## src/rtl/bcd_to_number_if.sv

```systemverilog
// bcd_to_number_if: input digit transfer and result transfer of the BCD
// converter, each with its own valid/ready pair.
//   master: digit source / result sink (testbench or entry logic)
//   slave : the converter
interface bcd_to_number_if #(
  parameter int NDIG  = 6,
  parameter int OUT_W = 20
);
  logic [4*NDIG-1:0] bcd;
  logic              in_valid;
  logic              in_ready;
  logic [OUT_W-1:0]  num;
  logic              out_valid;
  logic              out_ready;
  logic              err;

  modport master (
    output bcd, in_valid, out_ready,
    input  in_ready, num, out_valid, err
  );

  modport slave (
    input  bcd, in_valid, out_ready,
    output in_ready, num, out_valid, err
  );
endinterface

```

## src/rtl/bcd_to_number.sv

```systemverilog
// bcd_to_number: packed BCD digits -> binary, one digit per clock,
// most-significant digit first, via acc = acc*10 + digit.
// Flow: IDLE (accept) -> CONV (NDIG cycles) -> DONE (hold until out_ready).
// Optional digit check: define BCD_TO_NUMBER_DIGIT_CHECK_EN to flag digits
// > 9 (result forced to 0, err = 1). Without it err is tied low and digits
// 10..15 are folded in as plain binary values.
// OUT_W must be >= 4 and large enough for 10^NDIG - 1.
module bcd_to_number #(
  parameter int NDIG  = 6,
  parameter int OUT_W = 20
) (
  input  logic              clk,
  input  logic              rst,
  bcd_to_number_if.slave    bus
);
  localparam int CW = (NDIG > 1) ? $clog2(NDIG) : 1;
  localparam logic [CW-1:0] LAST = CW'(NDIG - 1);

  typedef enum logic [1:0] {IDLE, CONV, DONE} state_t;

  state_t            state;
  logic [4*NDIG-1:0] sh;
  logic [OUT_W-1:0]  acc;
  logic [CW-1:0]     cnt;
  logic [OUT_W-1:0]  num;
  logic              in_ready;
  logic              out_valid;
  logic [3:0]        digit;
  logic [OUT_W-1:0]  acc_nxt;

  // Top nibble of the shift register is always the next digit to fold in.
  assign digit   = sh[4*NDIG-1 -: 4];
  assign acc_nxt = (acc << 3) + (acc << 1) + {{(OUT_W-4){1'b0}}, digit};

  assign bus.in_ready  = in_ready;
  assign bus.out_valid = out_valid;
  assign bus.num       = num;

`ifdef BCD_TO_NUMBER_DIGIT_CHECK_EN
  logic err_flag;
  logic err_r;
  logic bad;
  // Running error including the digit being folded this cycle, so the last
  // digit is covered in the same edge that enters DONE.
  assign bad     = (digit > 4'd9);
  assign bus.err = err_r;
`else
  assign bus.err = 1'b0;
`endif

  // Control FSM plus datapath; all handshake outputs are registered.
  always_ff @(posedge clk) begin
    if (rst) begin
      state     <= IDLE;
      in_ready  <= 1'b1;
      out_valid <= 1'b0;
      num       <= '0;
      acc       <= '0;
      cnt       <= '0;
      sh        <= '0;
`ifdef BCD_TO_NUMBER_DIGIT_CHECK_EN
      err_flag  <= 1'b0;
      err_r     <= 1'b0;
`endif
    end else begin
      case (state)
        IDLE: begin
          // in_ready is high for the whole of IDLE, so valid alone accepts.
          if (bus.in_valid) begin
            sh       <= bus.bcd;
            acc      <= '0;
            cnt      <= '0;
            in_ready <= 1'b0;
            state    <= CONV;
`ifdef BCD_TO_NUMBER_DIGIT_CHECK_EN
            err_flag <= 1'b0;
            err_r    <= 1'b0;
`endif
          end
        end
        CONV: begin
          acc <= acc_nxt;
          sh  <= sh << 4;
          cnt <= cnt + 1'b1;
`ifdef BCD_TO_NUMBER_DIGIT_CHECK_EN
          err_flag <= err_flag | bad;
`endif
          if (cnt == LAST) begin
            state     <= DONE;
            out_valid <= 1'b1;
`ifdef BCD_TO_NUMBER_DIGIT_CHECK_EN
            num   <= (err_flag | bad) ? '0 : acc_nxt;
            err_r <= err_flag | bad;
`else
            num   <= acc_nxt;
`endif
          end
        end
        DONE: begin
          // Result and err hold until consumed; num keeps its value in IDLE.
          if (bus.out_ready) begin
            out_valid <= 1'b0;
            in_ready  <= 1'b1;
            state     <= IDLE;
          end
        end
        default: begin
          state     <= IDLE;
          in_ready  <= 1'b1;
          out_valid <= 1'b0;
        end
      endcase
    end
  end
endmodule

```

## src/flat_wrapper.sv

```systemverilog
// flat-port wrapper written by rule: the top's interface ports become plain ports
module bcd_to_number_flat 
#(
  parameter int NDIG  = 6,
  parameter int OUT_W = 20
)
  (clk, rst, bus_bcd, bus_in_valid, bus_out_ready, bus_in_ready, bus_num, bus_out_valid, bus_err);
  bcd_to_number_if #(.NDIG(NDIG), .OUT_W(OUT_W)) bus_i ();
  input  logic clk;
  input  logic rst;
  input wire logic [$bits(bus_i.bcd)-1:0] bus_bcd;
  input wire logic [$bits(bus_i.in_valid)-1:0] bus_in_valid;
  input wire logic [$bits(bus_i.out_ready)-1:0] bus_out_ready;
  output wire logic [$bits(bus_i.in_ready)-1:0] bus_in_ready;
  output wire logic [$bits(bus_i.num)-1:0] bus_num;
  output wire logic [$bits(bus_i.out_valid)-1:0] bus_out_valid;
  output wire logic [$bits(bus_i.err)-1:0] bus_err;
  assign bus_i.bcd = bus_bcd;
  assign bus_i.in_valid = bus_in_valid;
  assign bus_i.out_ready = bus_out_ready;
  assign bus_in_ready = bus_i.in_ready;
  assign bus_num = bus_i.num;
  assign bus_out_valid = bus_i.out_valid;
  assign bus_err = bus_i.err;
  bcd_to_number #(.NDIG(NDIG), .OUT_W(OUT_W)) u_core (.clk(clk), .rst(rst), .bus(bus_i));
endmodule
```

## config.mk

```make
export PLATFORM = asap7
export DESIGN_NAME = bcd_to_number_flat
export DESIGN_NICKNAME = d
export VERILOG_FILES = /design/src/rtl/bcd_to_number_if.sv /design/src/rtl/bcd_to_number.sv /design/src/flat_wrapper.sv
export SDC_FILE = /design/constraint.sdc
export NUM_CORES = 1
export LEC_CHECK = 0
export ABC_AREA = 1
export BUFFER_PORTS_ARGS = -buffer_cell BUFx2_ASAP7_75t_R
export CORE_ASPECT_RATIO = 1.4
export CORE_MARGIN = 3
export CORE_UTILIZATION = 60
export CORNER = WC
export CTS_BUF_LIST = BUFx8_ASAP7_75t_R
export CTS_CLUSTER_DIAMETER = 40
export DETAILED_ROUTE_END_ITERATION = 10
export PLACE_DENSITY = 0.82
export SLEW_MARGIN = 25
export SYNTH_ARGS = -nofsm -noshare
export SYNTH_HDL_FRONTEND = slang
export SYNTH_SLANG_ARGS = --single-unit
```

## constraint.sdc

```tcl
# times in ps, capacitances in fF
create_clock -name clk -period 790 [get_ports clk]
set_input_delay 0 -clock clk [delete_from_list [all_inputs] [get_ports clk]]
set_output_delay 0 -clock clk [all_outputs]
set_load 0.5 [all_outputs]
```

# == Word level (Yosys, flattened, before mapping) ==
# Index checks and enable logic that the tools add are counted.
# Widths: inputs -> output; s select.
# totals
ff_bits,70
input_bits,28
out_inout_bits,23
# op_classes
n_reduce_logical,7
n_addsub,3
n_mux,16
n_eq_ne,6
bitwise_logic,2
# op_table
op,count
$pmux 24 s2,1
$pmux 19 s2,1
$mux 24,1
$add 20x20->20,1
$add 20x4->20,1
$mux 19,1
$reduce_and 3->1,3
$mux 2,3
$pmux 1 s3,2
$pmux 2 s3,1
$pmux 3 s2,1
$mux 1,4
$ne 2x2->1 const B,2
$reduce_and 2->1,2
$add 3x1->3 const B,1
$eq 3x3->1 const B,1
$mux 3,1
$eq 2x1->1 const B,1
$eq 2x2->1 const B,1
$logic_not 2->1,1
$ne 2x1->1 const B,1
$not 1->1,2
$reduce_bool 2->1,1

# == Logic depth before layout (Yosys ltp) ==
# Gate-level depths: netlist (run 1).
# logic_depth
word_depth,3
mapped_depth,14

# == Worst setup path before layout (run 1) ==
# Ideal clock, no wire load.
# synth_timing
path_kind,register to register
from,register u_core.acc[2]
to,register u_core.num[15] (netlist: u_core.bus.num[15])
path_slack_ps,162.4
arrival_time_ps,597.7
setup_time_ps,29.9
n_path_buf,0
stages_incl_launch_ff,13
period_less_slack_ps,627.6
required_ps,760.1
path_cell_list,DFFHQNx1 FAx1 AND2x2 FAx1 INVx1 OAI21x1 OAI21x1 NAND2x2 NAND2x2 AOI21x1 AND2x2 OAI21x1 AOI21x1
# synth_between
elab_chain_cells,2
# synth_rtl
element,line_no,source
"start, declared",bcd_to_number.sv:23,logic [OUT_W-1:0] acc;
"start signal, assigned",bcd_to_number.sv:82,acc <= acc_nxt;
$add 20x20->20,bcd_to_number.sv:33,"assign acc_nxt = (acc << 3) + (acc << 1) + {{(OUT_W-4){1'b0}}, digit};"
$add 20x4->20,bcd_to_number.sv:33,
"end signal, assigned",bcd_to_number.sv:95,num <= acc_nxt;
"end, declared",bcd_to_number.sv:25,logic [OUT_W-1:0] num;
# Every way passes these cells.
# A chain may end at the register's enable or synchronous reset.

# == Final worst setup path (run 1) ==
# layout_timing
from,register u_core.acc[2]
to,register u_core.acc[15]
# layout_between
elab_chain_cells,3
# layout_rtl
element,line_no,source
$add 20x20->20,bcd_to_number.sv:33,
$add 20x4->20,bcd_to_number.sv:33,
$pmux 19 s2,bcd_to_number.sv:66,case (state)
# Every way passes these cells.

==> results.cfg, run 1 <==
[cts]
clk_latency_ps = 77
clk_pin_slew_ps = 24
cts_buffers = 9
root_buffer = BUFx8
cts.sinks = 70
htree_levels = 3
cts_buffer_depth = 2
cts_tree = built
cts_setup_buffers = 0

[synthesis]
synth_seq_cells = 70
synth_ff_type = DFFHQNx1
ys_seq_area_share_pct = 29.0
syn_nets = 629
post_synth_num_cell_types = 31
async_reset_ff_share_pct = 0
synth_cells = 596
syn_area_um2 = 70.3
syn_area_per_cell_um2 = 0.118
ys_warn_count = 1

[pwr]
p_clk_share_pct = 37.9
pwr_density_cell_nw_per_um2 = 2410
seqPwrFrac_pct = 47.7
switching_power_mw = 0.0485
p_int_mw = 0.136
p_comb_share_pct = 14.4
swShare_pct = 26.1
power_leakage_nw = 1040
irDropWorstVdd_mv = 0.937

[routing]
wl_m2_um = 455
avgViaCountPerCell = 6.49
routed_wl_mm = 1.35
detailroute.via_count = 4798
remaining_drc_errors = 0
dr_wl_m4_um = 152
drt_iter0_drc = 101
wl_per_cell_um = 1.82
ant_nets = 0
m3_length_um = 708
drt_first_pass_iters = 4

[floorplan]
row_count = 46
initial_utilization_pct = 62.4
core_area_um2 = 113
num_io_pins = 51
die_w_um = 15.1
die_y_um = 18.8
die_area_um2 = 285

[critical_path]
cpMostUsedCell = OAI21x1
reg2regPathDepth = 12
cp-startpoint = u_core.acc[2]$_SDFFE_PP0P_
startpoint_type = flip-flop
crit_slowest_cell = FAx1
crit_buf_inv = 1
crit_required_ps = 840
end_kind = flip-flop
critPathKind = reg2reg
reg2reg_from = u_core.acc[2]$_SDFFE_PP0P_
r2r-end = u_core.acc[15]$_SDFFE_PP0P_
regToRegSetupSlack_ps = 111
path_max_fanout = 6
arrival_ps = 729
max_stage_delay_ps = 148
critPathTopFamily = adder cells
crit_path_cell_trace = FAx1, AND2x2, FAx1, INVx1, OAI21x1, OAI21x1, NAND2x2, NAND2x2, AOI21x1, AND2x2, OAI21x1, AOI21x1

[timing]
rsz0062_at_grt = false
worstMarginPinSlew_ps = 217
finalSetupViolations = 0
setup_tns_ps = 0
hold_violations = 0
fin_crit_ps = 679
post-route-period-util_pct = 85.9
slew_violations = 0
relSlewSlack_pct = 32.2
skew_ps = 4.65
fmax_mhz = 1470

[worst_hold_path]
min_from = bus_out_ready
hold_path_class = in2reg
worst_hold_path.num_cells = 4
min_to = u_core.state[1]$_SDFFE_PP0P_

[placed_design]
gp_congestion = 0.572
dp_hpwl_mm = 1.03
io_buffers = 49

[grt]
grt_usage_pct = 5.84
grt_pass1_wl_mm = 2.19
grt-ovfl-total = 0
grt_pass1_vias = 4639
grt_start_max_net_pins = 37

[status]
status = completed

[run]
cap_violations = 0

[layout]
post-route-util_pct = 68.6
fin_nets = 675
layout-drive-gt1-share_pct = 35.1
n_antenna_cell = 0
multi_input_comb_area_um2 = 42.6
nFillCells = 617
area_delta_synth_final_pct = 9.89
seqCellArea_um2 = 20.4
layout_commonest_cell = INVx1
layout_common_cells = 86 x INVx1, 70 x DFFHQNx1, 67 x BUFx2
[cells in the mapped netlist (5+ instances only)]
cell	count	area (µm²)
BUFx6f	5	0.729
BUFx2	24	1.75
XOR2x1	9	1.57
DFFHQNx1	70	20.4
AND3x1	22	1.92
INVx1	88	3.85
NOR2x1	62	5.42
AOI21x1	37	4.32
XOR2x2	24	3.85
OA21x2	56	5.72
NAND2x1	32	2.80
AND2x2	29	2.54
NAND2x2	9	1.31
OR2x2	5	0.437
FAx1	5	1.02
AO21x1	54	4.72
OAI21x1	23	2.68
AO32x1	8	0.933
[worst max-delay path by stage]
stage,end,slack (ps),cells after the start
5_1_grt,u_core.acc[15]$_SDFFE_PP0P_,81,12
3_5_place_dp,u_core.acc[15]$_SDFFE_PP0P_,115,12
3_3_place_gp,u_core.bus.num[15]$_SDFFE_PP0P_,133,12
2_1_floorplan,u_core.bus.num[15]$_SDFFE_PP0P_,162,12
4_1_cts,u_core.acc[15]$_SDFFE_PP0P_,112,12
6_report,u_core.acc[15]$_SDFFE_PP0P_,111,12
[registers in the layout, summed over array words and instances, names as in the netlist]
| signal | cells |
|---|---|
| u_core.acc | 19 |
| u_core.bus.in_ready | 1 |
| u_core.bus.out_valid | 1 |
| u_core.sh | 24 |
| u_core.bus.num | 20 |
| u_core.cnt | 3 |
| u_core.state | 2 |
[cell type report]
| type | instances | share of cell area [%] |
|---|---|---|
| multi-input cells | 399 | 55.1 |
| flip-flops and latches | 70 | 26.4 |
| repair buffers | 69 | 6.62 |
| inverters | 92 | 5.32 |
| well taps | 92 | 3.47 |
| clock buffers | 10 | 2.26 |
| clock inverters | 6 | 0.717 |
| tie cells | 1 | 0.0566 |
[worst register-to-register path: stages (launching register included)]
cell      delay (ps)
DFFHQNx1         122
FAx1             149
AND2x2            61
FAx1              66
INVx1             37
OAI21x1           19
OAI21x1           32
NAND2x2           33
NAND2x2           21
AOI21x1           31
AND2x2            43
OAI21x1           17
AOI21x1           22
[layer usage]
| metal | track usage, % | part of all wire (%) | up-vias |
|---|---|---|---|
| M7 | 0 | 0 | - |
| M4 | 3.06 | 11 | 37 |
| M2 | 10.9 | 34 | 2587 |
| M5 | 1.35 | 2.1 | 0 |
| M6 | 0 | 0 | 0 |
| M3 | 12.8 | 53 | 213 |
| M1 | - | - | 1961 |
[kinds of logic after synthesis]
| family | count (synthesis) | synth area share [%] |
|---|---|---|
| AO/OA/AOI/OAI | 182 | 26.8 |
| flip-flops | 70 | 29.0 |
| AND/OR/NAND/NOR | 175 | 23.7 |
| other | 1 | 0.0622 |
| XOR/XNOR | 37 | 8.67 |
| buffers and inverters | 126 | 10.3 |
| adder cells (fa/ha/maj) | 5 | 1.45 |
[per-stage QoR]
| step | total power, mW | std cells | hold slack (ps) | worst slack, ps | cell area [µm²] |
|---|---|---|---|---|---|
| global placement | 0.117 | 709 | 67.8 | 133 | 73.9 |
| global route | 0.191 | 739 | 0.331 | 80.8 | 77.3 |
| detailed placement | 0.117 | 711 | 68.7 | 115 | 74.1 |
| floorplan | 0.114 | 596 | 22.6 | 162 | 70.3 |
| finish | 0.186 | 739 | 0.874 | 111 | 77.3 |
| CTS | 0.186 | 738 | 0.390 | 112 | 77.2 |
[what timing repair did]
item                                   CTS  global route
gates resized for setup                  0             0
hold buffers                            11             1
endpoints found under the hold margin   17             1
[power groups by stage]
stage | clock (mW) | sequential (mW) | combinational (mW)
6_report | 0.0705 | 0.0887 | 0.0267
3_3_place_gp | 0 | 0.0915 | 0.0250
5_1_grt | 0.0741 | 0.0889 | 0.0280
3_5_place_dp | 0 | 0.0915 | 0.0256
4_1_cts | 0.0709 | 0.0888 | 0.0266
2_1_floorplan | 0 | 0.0911 | 0.0234
Note: power is estimated with default switching activity, not from simulation.
==> run 2: changes to the inputs <==
- CORE_UTILIZATION: 60 -> 37
- PLACE_DENSITY: 0.82 -> 0.56
==> run 2 against run 1 <==
  * Critical path depth unchanged
  * Largest power group unchanged
  * Via count decreased by 1.5%
  * Critical path type unchanged
  * Clock skew decreased by 0.59 ps
==> results.cfg, run 2 (same netlist as run 1, synthesis figures left out) <==
[timing]
fmax_mhz = 1480
relSlewSlack_pct = 35.5
rsz0062_at_grt = false
post-route-period-util_pct = 85.3
hold_violations = 0
slew_violations = 0
finalSetupViolations = 0
fin_crit_ps = 674
worst_slack_ps = 116
worstMarginPinSlew_ps = 206
setup_tns_ps = 0
skew_ps = 4.07

[floorplan]
die_area_um2 = 394
die_w_um = 17.7
die_y_um = 22.3
initial_utilization_pct = 38.0
core_area_um2 = 185
row_count = 59
num_io_pins = 51

[pwr]
p_int_mw = 0.137
pwr_density_cell_nw_per_um2 = 2400
p_comb_share_pct = 14.5
irDropWorstVdd_mv = 0.761
power_leakage_nw = 1040
seqPwrFrac_pct = 47.3
p_clk_share_pct = 38.2
switching_power_mw = 0.0499
swShare_pct = 26.6

[layout]
n_antenna_cell = 0
area_delta_synth_final_pct = 11.2
finalNonFillerCells = 765
post-route-util_pct = 42.3
reg_top3 = u_core.sh (24), u_core.bus.num (20), u_core.acc (19)
layout_commonest_cell = INVx1
fin_nets = 675
regMostFlops = u_core.sh
layout_common_cells = 85 x INVx1, 70 x DFFHQNx1, 67 x BUFx2
largest_register_ff_count = 24
layout-drive-gt1-share_pct = 35.4
nFillCells = 946

[cts]
cts_setup_buffers = 0
cts_buffers = 9
clk_latency_ps = 78
cts.sinks = 70
cts_tree = built
clk_pin_slew_ps = 24
htree_levels = 3
cts_buffer_depth = 2
root_buffer = BUFx8

[routing]
routed_wl_mm = 1.49
drt_first_pass_iters = 3
ant_nets = 0
avgViaCountPerCell = 6.18
remaining_drc_errors = 0
wl_per_cell_um = 1.95
detailroute.via_count = 4725
drt_iter0_drc = 108

[critical_path]
path_max_fanout = 6
startpoint_type = flip-flop
critPathKind = reg2reg
arrival_ps = 727
end_kind = flip-flop
crit_required_ps = 843

[grt]
grt_pass1_vias = 4706
grt_usage_pct = 4.73
grt_start_max_net_pins = 44
grt-ovfl-total = 0
grt_pass1_wl_mm = 2.38

[placed_design]
dp_cells = 734
dp_hpwl_mm = 1.14
gp_congestion = 0.546
io_buffers = 49
pre_cts_ws_ps = 116

[worst_hold_path]
hold_path_class = in2reg

[run]
cap_violations = 0

[status]
status = completed
## run 2: worst paths after layout
path / startpoint / endpoint / slack, ps / cells after the start
max reg2reg: u_core.acc[2]$_SDFFE_PP0P_ / u_core.bus.num[15]$_SDFFE_PP0P_ / 116 / 12
min reg2reg: u_core.bus.num[13]$_SDFFE_PP0P_ / u_core.bus.num[13]$_SDFFE_PP0P_ / 99 / 2
max: u_core.acc[2]$_SDFFE_PP0P_ / u_core.bus.num[15]$_SDFFE_PP0P_ / 116 / 12
min: bus_out_ready / u_core.state[1]$_SDFFE_PP0P_ / 3 / 4
## run 2: layout make-up
class | count | area, µm² | area share, %
multi-input combinational | 399 | 42.6 | 54.5
clock inverter | 6 | 0.554 | 0.709
inverter | 92 | 4.14 | 5.30
timing repair buffer | 69 | 5.23 | 6.69
sequential | 70 | 20.4 | 26.1
clock buffer | 10 | 1.75 | 2.24
tie | 1 | 0.0437 | 0.0559
tap | 118 | 3.44 | 4.40
## run 2: critical path: stages, from the launching register on
cell	delay, ps
DFFHQNx1	123
FAx1	146
AND2x2	61
FAx1	63
INVx1	36
OAI21x1	18
OAI21x1	31
NAND2x2	31
NAND2x2	21
AOI21x1	33
AND2x2	44
OAI21x1	17
AOI21x1	22
## run 2: layer usage
layer | wire length [µm] | GRT usage [%]
M5 | 44 | 1.39
M3 | 782 | 10.1
M2 | 530 | 8.76
M4 | 137 | 2.65
M6 | 0 | 0
M7 | 0 | 0
## run 2: per-stage QoR
step                      power, mW  hold slack, ps  area (µm²)
after global routing          0.194           0.536        78.2
after detailed placement      0.117            68.5        74.6
after floorplan               0.114            22.6        70.3
after global placement        0.117            68.2        74.6
final                         0.188            3.41        78.2
after CTS                     0.189           0.512        77.8
## run 2: power by group through the flow
stage	sequential [mW]	clock [mW]	combinational (mW)
6_report	0.0887	0.0718	0.0272
5_1_grt	0.0888	0.0760	0.0287
4_1_cts	0.0887	0.0730	0.0267
3_5_place_dp	0.0915	0	0.0257
3_3_place_gp	0.0915	0	0.0256
2_1_floorplan	0.0911	0	0.0234
## run 2: what timing repair did
item / CTS / global route
hold buffers: 12 / 1
endpoints found under the setup margin: 0 / 0
resized for setup: 0 / 0
hold endpoints to repair: 18 / 1
==> run 3: changes to the inputs <==
- MAX_ROUTING_LAYER: unset -> M5
==> run 3 against run 2 <==
  * Worst setup slack improved by 0.98 ps
  * Clock power fell by 4.2%
  * Maximum frequency rose by 0.14%
  * Hold slack improved by 7.0 ps
  * Clock skew rose by 0.96 ps
  * Non-clock buffer count rose by 1
  * First-iteration DRC count fell by 41%
  * Clock-buffer cell count did not move
  * Via count fell by 0.57%
  * Cell area barely moved
  * Sequential share of layout area barely moved
  * Die area did not move
  * Critical path type unchanged
  * Largest cell class unchanged
  * Largest power group unchanged
==> results.cfg, run 3 (same netlist as run 1, synthesis figures left out) <==
[pwr]
power_leakage_nw = 1040
irDropWorstVdd_mv = 0.866
p_int_mw = 0.136
p_clk_share_pct = 37.3
swShare_pct = 25.9
pwr_density_cell_nw_per_um2 = 2360
seqPwrFrac_pct = 48.1
switching_power_mw = 0.0478
p_comb_share_pct = 14.6

[floorplan]
core_area_um2 = 185
num_io_pins = 51
die_w_um = 17.7
initial_utilization_pct = 38.0
row_count = 59
die_y_um = 22.3
die_area_um2 = 394

[routing]
detailroute.via_count = 4698
drt_first_pass_iters = 3
ant_nets = 0
drt_iter0_drc = 64
wl_m2_um = 539
remaining_drc_errors = 0
wl_per_cell_um = 1.95
avgViaCountPerCell = 6.13
m3_length_um = 797
dr_wl_m4_um = 116
routed_wl_mm = 1.49

[placed_design]
dp_hpwl_mm = 1.15
gp_congestion = 0.582
placed_cell_area_um2 = 74.6
io_buffers = 49

[cts]
cts.sinks = 70
cts_setup_buffers = 0
cts_buffers = 9
cts_resized = 0
cts_tree = built
clk_latency_ps = 77
cts_buffer_depth = 2
clk_pin_slew_ps = 24
htree_levels = 3
root_buffer = BUFx8

[grt]
grt_start_max_net_pins = 44
grt_use_m3_pct = 10.4
grt-ovfl-total = 0
grt_use_m2_pct = 8.73
grt_pass1_vias = 4652
use_m4_pct = 2.13
grt-busiest-layer = M3
grt_pass1_wl_mm = 2.37
grt_usage_pct = 6.17

[layout]
nFillCells = 942
area_delta_synth_final_pct = 11.1
n_antenna_cell = 0
reg_top3 = u_core.sh (24), u_core.bus.num (20), u_core.acc (19)
layout_common_cells = 86 x INVx1, 70 x DFFHQNx1, 68 x BUFx2
layout-drive-gt1-share_pct = 35.3
layout_commonest_cell = INVx1
regMostFlops = u_core.sh
fin_area_um2 = 78.1
largest_register_ff_count = 24
fin_nets = 676

[timing]
worstMarginPinSlew_ps = 224
slew_violations = 0
skew_ps = 5.03
hold_violations = 0
fin_crit_ps = 673
post-route-period-util_pct = 85.2
relSlewSlack_pct = 29.9
fmax_mhz = 1490
setup_tns_ps = 0
rsz0062_at_grt = false
finalSetupViolations = 0

[critical_path]
startpoint_type = flip-flop
critPathKind = reg2reg
end_kind = flip-flop
arrival_ps = 726
path_max_fanout = 6
crit_required_ps = 843

[status]
status = completed

[worst_hold_path]
hold_path_class = in2reg

[run]
cap_violations = 0
## run 3: worst paths after layout
path | endpoint | cells after the start | start | slack [ps]
min reg2reg | u_core.bus.num[12]$_SDFFE_PP0P_ | 2 | u_core.bus.num[12]$_SDFFE_PP0P_ | 99
max reg2reg | u_core.bus.num[15]$_SDFFE_PP0P_ | 12 | u_core.acc[2]$_SDFFE_PP0P_ | 117
min | u_core.sh[12]$_SDFFE_PP0P_ | 4 | bus_bcd[12] | 10
max | u_core.bus.num[15]$_SDFFE_PP0P_ | 12 | u_core.acc[2]$_SDFFE_PP0P_ | 117
## run 3: power groups by stage
stage | logic, mW | registers (mW) | clock network, mW
2_1_floorplan | 0.0234 | 0.0911 | 0
3_3_place_gp | 0.0256 | 0.0915 | 0
3_5_place_dp | 0.0258 | 0.0915 | 0
4_1_cts | 0.0269 | 0.0888 | 0.0699
5_1_grt | 0.0284 | 0.0889 | 0.0729
6_report | 0.0270 | 0.0888 | 0.0688
## run 3: cell type report
cell class	instances	area (µm²)	area share (%)
tap	118	3.44	4.40
timing repair buffer	70	5.31	6.79
multi-input combinational	399	42.6	54.5
clock inverter	6	0.452	0.578
sequential	70	20.4	26.1
clock buffer	10	1.75	2.24
inverter	92	4.13	5.28
tie	1	0.0437	0.0560
## run 3: worst max-delay path: stages (launching register included)
cell and delay, ps:
DFFHQNx1 123, FAx1 147, AND2x2 61, FAx1 62
INVx1 36, OAI21x1 18, OAI21x1 31, NAND2x2 31
NAND2x2 21, AOI21x1 33, AND2x2 45, OAI21x1 17
AOI21x1 23
## run 3: per-stage QoR
step	util (%)	total power, mW	worst slack (ps)	hold WS (ps)	cells
finish	42.3	0.184	117	10.4	766
global route	42.3	0.190	82.2	5.52	766
CTS	42.0	0.186	112	0.817	763
detailed placement	40.3	0.117	114	68.5	734
global placement	40.3	0.117	131	68.2	734
floorplan	-	0.114	162	22.6	596
## run 3: what timing repair did
action | 4_1_cts | 5_1_grt
endpoints found under the hold margin | 19 | 1
hold buffers | 13 | 1
endpoints found under the setup margin | 0 | 0
## run 3: layer usage
layer	vias up	share of wire, %
M4	31	7.8
M2	2557	36
M1	1966	-
M7	-	0
M6	0	0
M5	0	2.7
M3	144	53
